## config.mk

```make
export PLATFORM = asap7
export DESIGN_NAME = alu_ctrl_seq_flat
export DESIGN_NICKNAME = d
export VERILOG_FILES = /design/src/rtl/alu_ctrl_if.sv /design/src/rtl/alu_ctrl_seq.sv /design/src/flat_wrapper.sv
export SDC_FILE = /design/constraint.sdc
export NUM_CORES = 1
export LEC_CHECK = 0
export BUFFER_PORTS_ARGS = -buffer_cell BUFx2_ASAP7_75t_R
export CAP_MARGIN = 20
export CORE_ASPECT_RATIO = 2
export CORE_MARGIN = 1
export CORE_UTILIZATION = 30
export CORNER = WC
export CTS_CLUSTER_SIZE = 25
export DETAILED_ROUTE_END_ITERATION = 10
export REMOVE_ABC_BUFFERS = 1
export SKIP_CTS_REPAIR_TIMING = 1
export SLEW_MARGIN = 30
export SYNTH_ARGS = -nofsm -noshare
export SYNTH_HDL_FRONTEND = slang
export SYNTH_SLANG_ARGS = --single-unit
```

## constraint.sdc

```tcl
# times in ps, capacitances in fF
create_clock -name clk -period 950 [get_ports clk]
set_input_delay 95 -clock clk [delete_from_list [all_inputs] [get_ports clk]]
set_output_delay 95 -clock clk [all_outputs]
set_load 2 [all_outputs]
```

## src/rtl/alu_ctrl_if.sv

```systemverilog
// Handshake and decoded-output bundle between the instruction register side
// and the ALU control sequencer.
interface alu_ctrl_if;
  logic       in_valid;
  logic [5:0] funct;
  logic       in_ready;
  logic       out_valid;
  logic [2:0] alu_op;
  logic [1:0] mux_sel;
  logic       mul_start;
  logic       wb_en;
  logic       illegal;
  logic       busy;
  logic       hilo_valid;

  modport master (
    output in_valid, funct,
    input  in_ready, out_valid, alu_op, mux_sel, mul_start, wb_en, illegal,
           busy, hilo_valid
  );

  modport slave (
    input  in_valid, funct,
    output in_ready, out_valid, alu_op, mux_sel, mul_start, wb_en, illegal,
           busy, hilo_valid
  );
endinterface

```

## src/rtl/alu_ctrl_seq.sv

```systemverilog
// Sequenced ALU control unit: decodes R-type funct, tracks a multi-cycle MULTU
// and stalls HI/LO reads and back-to-back MULTU until the product is ready.
module alu_ctrl_seq #(
  parameter int MUL_CYCLES = 32,
  parameter int CNT_W      = 6,
  parameter bit ENABLE_MUL = 1'b1
) (
  input logic     clk,
  input logic     rst_n,
  alu_ctrl_if.slave bus
);

  localparam logic [5:0] F_AND   = 6'b100100;
  localparam logic [5:0] F_OR    = 6'b100101;
  localparam logic [5:0] F_ADD   = 6'b100000;
  localparam logic [5:0] F_SUB   = 6'b100010;
  localparam logic [5:0] F_SLT   = 6'b101010;
  localparam logic [5:0] F_SLL   = 6'b000000;
  localparam logic [5:0] F_MULTU = 6'b011001;
  localparam logic [5:0] F_MFHI  = 6'b010000;
  localparam logic [5:0] F_MFLO  = 6'b010010;

  typedef enum logic {IDLE, MUL_BUSY} state_t;

  state_t           state_q, state_d;
  logic [CNT_W-1:0] cnt_q, cnt_d;
  logic             hilo_q, hilo_d;

  logic       is_mulop;
  logic       accept;
  logic [2:0] dec_alu;
  logic [1:0] dec_mux;
  logic       dec_wb, dec_mul, dec_ill;

  // Ops that touch the multiplier or HI/LO must wait for an in-flight multiply.
  assign is_mulop = ENABLE_MUL && (bus.funct inside {F_MULTU, F_MFHI, F_MFLO});
  assign bus.in_ready   = !(state_q == MUL_BUSY && is_mulop);
  assign accept         = bus.in_valid && bus.in_ready;
  assign bus.hilo_valid = hilo_q;

  // NOTE: every signal written in an always_comb gets a default first, so no
  // path leaves it unassigned and no latch is inferred.
  always_comb begin
    dec_alu = 3'b000;
    dec_mux = 2'b00;
    dec_wb  = 1'b0;
    dec_mul = 1'b0;
    dec_ill = 1'b0;
    case (bus.funct)
      F_AND:   dec_wb = 1'b1;
      F_OR:    begin dec_alu = 3'b001; dec_wb = 1'b1; end
      F_ADD:   begin dec_alu = 3'b010; dec_wb = 1'b1; end
      F_SUB:   begin dec_alu = 3'b110; dec_wb = 1'b1; end
      F_SLT:   begin dec_alu = 3'b111; dec_wb = 1'b1; end
      F_SLL:   begin dec_mux = 2'b01;  dec_wb = 1'b1; end
      F_MULTU: if (ENABLE_MUL) dec_mul = 1'b1; else dec_ill = 1'b1;
      // Reading HI/LO before any product exists is flagged rather than stalled.
      F_MFHI:  if (ENABLE_MUL && hilo_q) begin dec_mux = 2'b10; dec_wb = 1'b1; end
               else dec_ill = 1'b1;
      F_MFLO:  if (ENABLE_MUL && hilo_q) begin dec_mux = 2'b11; dec_wb = 1'b1; end
               else dec_ill = 1'b1;
      default: dec_ill = 1'b1;
    endcase
  end

  always_comb begin
    state_d = state_q;
    cnt_d   = cnt_q;
    hilo_d  = hilo_q;
    case (state_q)
      IDLE: begin
        if (accept && dec_mul) begin
          state_d = MUL_BUSY;
          cnt_d   = CNT_W'(MUL_CYCLES);
        end
      end
      MUL_BUSY: begin
        if (cnt_q == CNT_W'(1)) begin
          state_d = IDLE;
          cnt_d   = '0;
          hilo_d  = 1'b1;
        end else begin
          cnt_d = cnt_q - CNT_W'(1);
        end
      end
      default: state_d = IDLE;
    endcase
  end

  // NOTE: sequential state uses non-blocking assignments so every register
  // samples the pre-edge values, independent of statement order.
  always_ff @(posedge clk) begin
    if (!rst_n) begin
      state_q       <= IDLE;
      cnt_q         <= '0;
      hilo_q        <= 1'b0;
      bus.out_valid <= 1'b0;
      bus.alu_op    <= 3'b000;
      bus.mux_sel   <= 2'b00;
      bus.mul_start <= 1'b0;
      bus.wb_en     <= 1'b0;
      bus.illegal   <= 1'b0;
      bus.busy      <= 1'b0;
    end else begin
      state_q       <= state_d;
      cnt_q         <= cnt_d;
      hilo_q        <= hilo_d;
      bus.out_valid <= accept;
      bus.mul_start <= accept && dec_mul;
      bus.wb_en     <= accept && dec_wb;
      bus.illegal   <= accept && dec_ill;
      bus.busy      <= (state_d == MUL_BUSY);
      if (accept) begin
        bus.alu_op  <= dec_alu;
        bus.mux_sel <= dec_mux;
      end
    end
  end

endmodule

```

## src/flat_wrapper.sv

```systemverilog
// flat-port wrapper written by rule: the top's interface ports become plain ports
module alu_ctrl_seq_flat 
#(
  parameter int MUL_CYCLES = 32,
  parameter int CNT_W      = 6,
  parameter bit ENABLE_MUL = 1'b1
)
  (clk, rst_n, bus_in_valid, bus_funct, bus_in_ready, bus_out_valid, bus_alu_op, bus_mux_sel, bus_mul_start, bus_wb_en, bus_illegal, bus_busy, bus_hilo_valid);
  alu_ctrl_if bus_i ();
  input logic clk;
  input logic rst_n;
  input wire logic [$bits(bus_i.in_valid)-1:0] bus_in_valid;
  input wire logic [$bits(bus_i.funct)-1:0] bus_funct;
  output wire logic [$bits(bus_i.in_ready)-1:0] bus_in_ready;
  output wire logic [$bits(bus_i.out_valid)-1:0] bus_out_valid;
  output wire logic [$bits(bus_i.alu_op)-1:0] bus_alu_op;
  output wire logic [$bits(bus_i.mux_sel)-1:0] bus_mux_sel;
  output wire logic [$bits(bus_i.mul_start)-1:0] bus_mul_start;
  output wire logic [$bits(bus_i.wb_en)-1:0] bus_wb_en;
  output wire logic [$bits(bus_i.illegal)-1:0] bus_illegal;
  output wire logic [$bits(bus_i.busy)-1:0] bus_busy;
  output wire logic [$bits(bus_i.hilo_valid)-1:0] bus_hilo_valid;
  assign bus_i.in_valid = bus_in_valid;
  assign bus_i.funct = bus_funct;
  assign bus_in_ready = bus_i.in_ready;
  assign bus_out_valid = bus_i.out_valid;
  assign bus_alu_op = bus_i.alu_op;
  assign bus_mux_sel = bus_i.mux_sel;
  assign bus_mul_start = bus_i.mul_start;
  assign bus_wb_en = bus_i.wb_en;
  assign bus_illegal = bus_i.illegal;
  assign bus_busy = bus_i.busy;
  assign bus_hilo_valid = bus_i.hilo_valid;
  alu_ctrl_seq #(.MUL_CYCLES(MUL_CYCLES), .CNT_W(CNT_W), .ENABLE_MUL(ENABLE_MUL)) u_core (.clk(clk), .rst_n(rst_n), .bus(bus_i));
endmodule
```

# Word level (Yosys, flattened, before mapping)
# Cells that the tools add are included.
[totals]
inputBits = 9
word_cells = 48
out_inout_bits = 12
reg_bits = 17
[op_classes]
add_sub_neg = 1
n_mux = 15
n_reduce_logical = 12
n_eq_ne = 10
bitwise = 1
[op_table]
columns = ["operator", "n"]
rows = [
  ["6-bit equality test, second input constant", 5],
  ["6-bit by 5-bit equality test with 1-bit output, second input constant", 3],
  ["6-bit two-way mux", 2],
  ["3-bit one-hot mux with 4 select lines", 1],
  ["6-bit one-hot mux with 2 select lines", 1],
  ["7-bit OR reduction", 1],
  ["6-bit by 1-bit equality test with 1-bit output, second input constant", 1],
  ["6-bit logical NOT", 1],
  ["1-bit one-hot mux with 2 select lines", 3],
  ["2-bit one-hot mux with 3 select lines", 1],
  ["6-bit OR reduction", 1],
  ["6-bit by 1-bit subtractor with 6-bit output, second input constant", 1],
  ["1-bit logical AND", 5],
  ["1-bit two-way mux", 5],
  ["2-bit two-way mux", 2],
  ["3-bit nonzero test", 1],
  ["2-bit by 1-bit inequality test with 1-bit output, second input constant", 1],
  ["2-bit AND reduction", 1],
  ["2-bit OR reduction", 1],
  ["1-bit logical NOT", 1],
  ["1-bit NOT", 1],
]

# Longest topological paths before layout
[depth]
ltp_word = 8
mapped_depth = 7
ltp_nobuf = 5

# Worst setup path before layout
# Ideal clock, no wire load.
[synth_timing]
kind = "input port to flip-flop"
startpoint = "in bus_funct[5]"
endpoint = "reg u_core.bus.mux_sel[1] (netlist name)"
setup_slack_ps = 599.4
stages = 6
n_path_buf = 2
setup_time_ps = 27.6
required_time_ps = 922.4
arrival_ps = 323.0
cell_sequence = "BUFx2 > OR4x1 > NOR2x1 > AND2x2 > OA211x2 > BUFx2"
[synth_between]
elab_chain_len = 5
elab_cells_between_ends = 9
classes_between = "eq/ne: 3; mux: 1; reduce/logical: 5"
[synth_rtl]
columns = ["element", "line", "rtl"]
rows = [
  ["start, declared", "flat_wrapper.sv:13", "input wire logic [$bits(bus_i.funct)-1:0] bus_funct;"],
  ["6-bit by 5-bit equality test with 1-bit output, on equally long branches", "alu_ctrl_seq.sv:36, alu_ctrl_seq.sv:49", ""],
  ["3-bit nonzero test", "alu_ctrl_seq.sv:36", "assign is_mulop = ENABLE_MUL && (bus.funct inside {F_MULTU, F_MFHI, F_MFLO});"],
  ["1-bit logical AND", "alu_ctrl_seq.sv:37", "assign bus.in_ready = !(state_q == MUL_BUSY && is_mulop);"],
  ["1-bit logical NOT", "alu_ctrl_seq.sv:37", ""],
  ["1-bit logical AND", "alu_ctrl_seq.sv:38", "assign accept = bus.in_valid && bus.in_ready;"],
]
# Parallel ways exist; a longest one is shown, timed or not.
# A chain may end at the register's enable or synchronous reset.

# Final worst setup path
[layout_timing]
startpoint = "in bus_funct[1]"
endpoint = "out bus_in_ready"
[layout_between]
elab_chain_len = 4
elab_cells_between_ends = 6
classes_between = "eq/ne: 3; reduce/logical: 3"
[layout_rtl]
columns = ["element", "line", "rtl"]
rows = [
  ["6-bit by 5-bit equality test with 1-bit output", "alu_ctrl_seq.sv:36", ""],
  ["3-bit nonzero test (*)", "alu_ctrl_seq.sv:36", ""],
  ["1-bit logical AND (*)", "alu_ctrl_seq.sv:37", ""],
  ["1-bit logical NOT (*)", "alu_ctrl_seq.sv:37", ""],
  ["end, declared", "flat_wrapper.sv:14", "output wire logic [$bits(bus_i.in_ready)-1:0] bus_in_ready;"],
]
# Mark *: on every way between the ends. The rest lies on a longest branch, timed or not.

==> summary.txt <==
FF+latch count, synth - 17
Slew Limit Fails - 0
Max incr delay on CP - 59 ps
RSZ-0062 raised after global routing - no
First-pass GRT wire length - 450 µm
Synth warn - 1
Critical path class - in -> out
HP Class - in -> reg
Count of different cell masters after synthesis - 26
Multi-input gate area - 7.99 µm²
Final wirelength - 270 µm
Drt wl/cell - 1.29 µm
Mapped Cells - 126
CTS tree - done
Final setup viols - 0
DR vias - 1,050
Storage element area - 4.96 µm²
Synthesized cell area - 15.1 µm²
Chip Width - 7.01 µm
Die area - 84.3 µm²
Vias in the first global route - 1,072
Die height - 12.0 µm
CP max FO - 7
Longest Clk Path Bufs - 2
ANT nets after route - 0
Commonest non-fill, non-tap cell in the layout - BUFx2
Reg clk slew, reported paths - 45 ps
Clock skew - 4.99 ps
Gr usage total - 4.14%
Avg Inst Size Synth - 0.120 µm²
Measured slew at the worst slew-check pin - 119 ps
Sink Count - 17
Area share of the largest cell type after synthesis - 32.9%
Area contributors post-synth - DFFHQNx1 33%, INVx1 6.4%, OA211x2 6.2%
DR pass1 iterations - 2
# fillers - 265
Highest Clock Rate - 2330 MHz
Drc violations - 0
Net count reported at finish - 147
Crit path required time - 855 ps
H-tree depth - 1
Port Buffer Count - 20
Area share of fa/ha/maj cells after synthesis - 0%
Crit share post-route - 45.2%
Compound-Gate Fraction of Synth Area - 27.0%
Pwr dens - 1770 nW/µm²
Crit-path cells - BUFx2 > INVx1 > AND3x1 > AOI21x1 > OR4x1 > BUFx2
Cell family with most CP delay - simple AND/OR/NAND/NOR gates
Rows - 36
TritonCTS buffer count - 3
Leakage - 206 nW
Max-cap violations - 0
Core outline area - 48.3 µm²
Area growth syn-to-layout - 18.3%
Ant. Diodes - 0
Crit path buf inv count - 3
Root Driver - BUFx2
Crit path DAT - 334 ps
Share of layout cells above drive strength 1 - 36.5%
Share of the yosys chip area belonging to registers - 32.9%
Via/cell ratio - 5.02
Final Hold Slack - 82.0 ps
Simple-Gate Fraction of Synth Area - 23.9%
Outcome - finished, final reports clean
Xor/xnor cell area share of the yosys netlist - 2.13%
Worst setup SP type - input pin
Latest clock arrival within the worst-skew pair - 64 ps
1st-iter DRT viols - 9
Hold Vio Cnt, Final - 0
Commonest non-fill, non-tap cells in the layout - 24 x BUFx2, 22 x INVx1, 17 x DFFHQNx1
Ports - 21
Slew HR - 62.9%
GRT overflow - 0
Most frequent CP cell - BUFx2
Setup TNS - 0 ps
Crit path time final - 429 ps
Worst slack, placed - 523 ps
Gpl congestion - 0.502
Final setup margin - 521 ps
VDD IR max - 0.777 mV
Largest family of logic cells by synthesized area - compound AO/OA/AOI/OAI gates
Final HPWL DP - 232 µm
Crit end category - output pin
Initial core utilization - 31.2%
Largest net degree at the start of global routing - 15
Post-synth top area cell - DFFHQNx1
Critical path's slowest cell - OR4x1
## synth_stat cells
cell type,count
AO32x1,2
XNOR2x2,2
OR4x1,3
DFFHQNx1,17
OA21x2,5
INVx3,1
AO21x1,5
OA31x2,2
OR3x1,6
OA211x2,8
NAND3x1,1
BUFx2,11
OR5x1,1
INVx1,22
AOI21x1,4
OAI21x1,3
OA222x2,1
AOI211x1,3
AND2x2,5
NOR3x1,1
NAND2x1,3
NOR2x1,8
BUFx6f,2
AND5x1,2
AND3x1,6
OR2x2,2
## through the flow
stage               cells  area [µm²]  power [mW]  utilization, %
CTS                   209        17.8      0.0318            36.9
finish                209        17.8      0.0316            36.9
detailed placement    205        17.5      0.0241            36.3
global route          209        17.8      0.0326            36.9
floorplan             113        14.0      0.0220               -
global placement      205        17.5      0.0241            36.3
## worst reg2reg max path, stage delays in order, from the launching register on
cell and delay (ps):
DFFHQNx1 121, OR2x2 54, OA31x2 55, OAI21x1 42, INVx3 18, OA211x2 56
## cell type report
type                    count  area share, %
multi-input cells          73           44.8
flip-flops and latches     17           27.8
well taps                  72           11.8
repair buffers             20           8.18
inverters                  23           5.81
clock buffers               4           1.64
## registers in the layout, indices dropped and copies added (netlist names)
register,cells
u_core.bus.mul_start,1
u_core.bus.hilo_valid,1
u_core.cnt_q,6
u_core.bus.wb_en,1
u_core.bus.busy,1
u_core.bus.out_valid,1
u_core.bus.illegal,1
u_core.bus.mux_sel,2
u_core.bus.alu_op,3
## per-layer routing
metal,routed length (µm),vias up,track usage [%]
M1,-,445,-
M2,88,561,7.03
M3,160,34,9.86
M4,13,10,1.33
M5,8,0,1.56
M6,0,0,0
M7,0,-,0
## power breakdown
part | internal (mW) | total, mW | switching [mW]
clock | 0.00333 | 0.00824 | 0.00490
combinational | 0.00251 | 0.00591 | 0.00324
sequential | 0.0172 | 0.0175 | 0.000246
total | 0.0231 | 0.0316 | 0.00839
## final timing paths
kind,startpoint,end,slack (ps),cells after the start
worst min-delay path,rst_n,u_core.bus.out_valid,82,3
worst max-delay path,bus_funct[1],bus_in_ready,521,6
worst max register to register,u_core.bus.busy,u_core.bus.illegal,603,5
worst min register to register,u_core.bus.alu_op[0],u_core.bus.alu_op[0],86,1
## logic make-up after synthesis
logic type / Yosys count
compound gates: 33
xor+xnor: 2
buf+inv: 36
flops: 17
simple gates: 38
(Power assumes the default switching activity.)
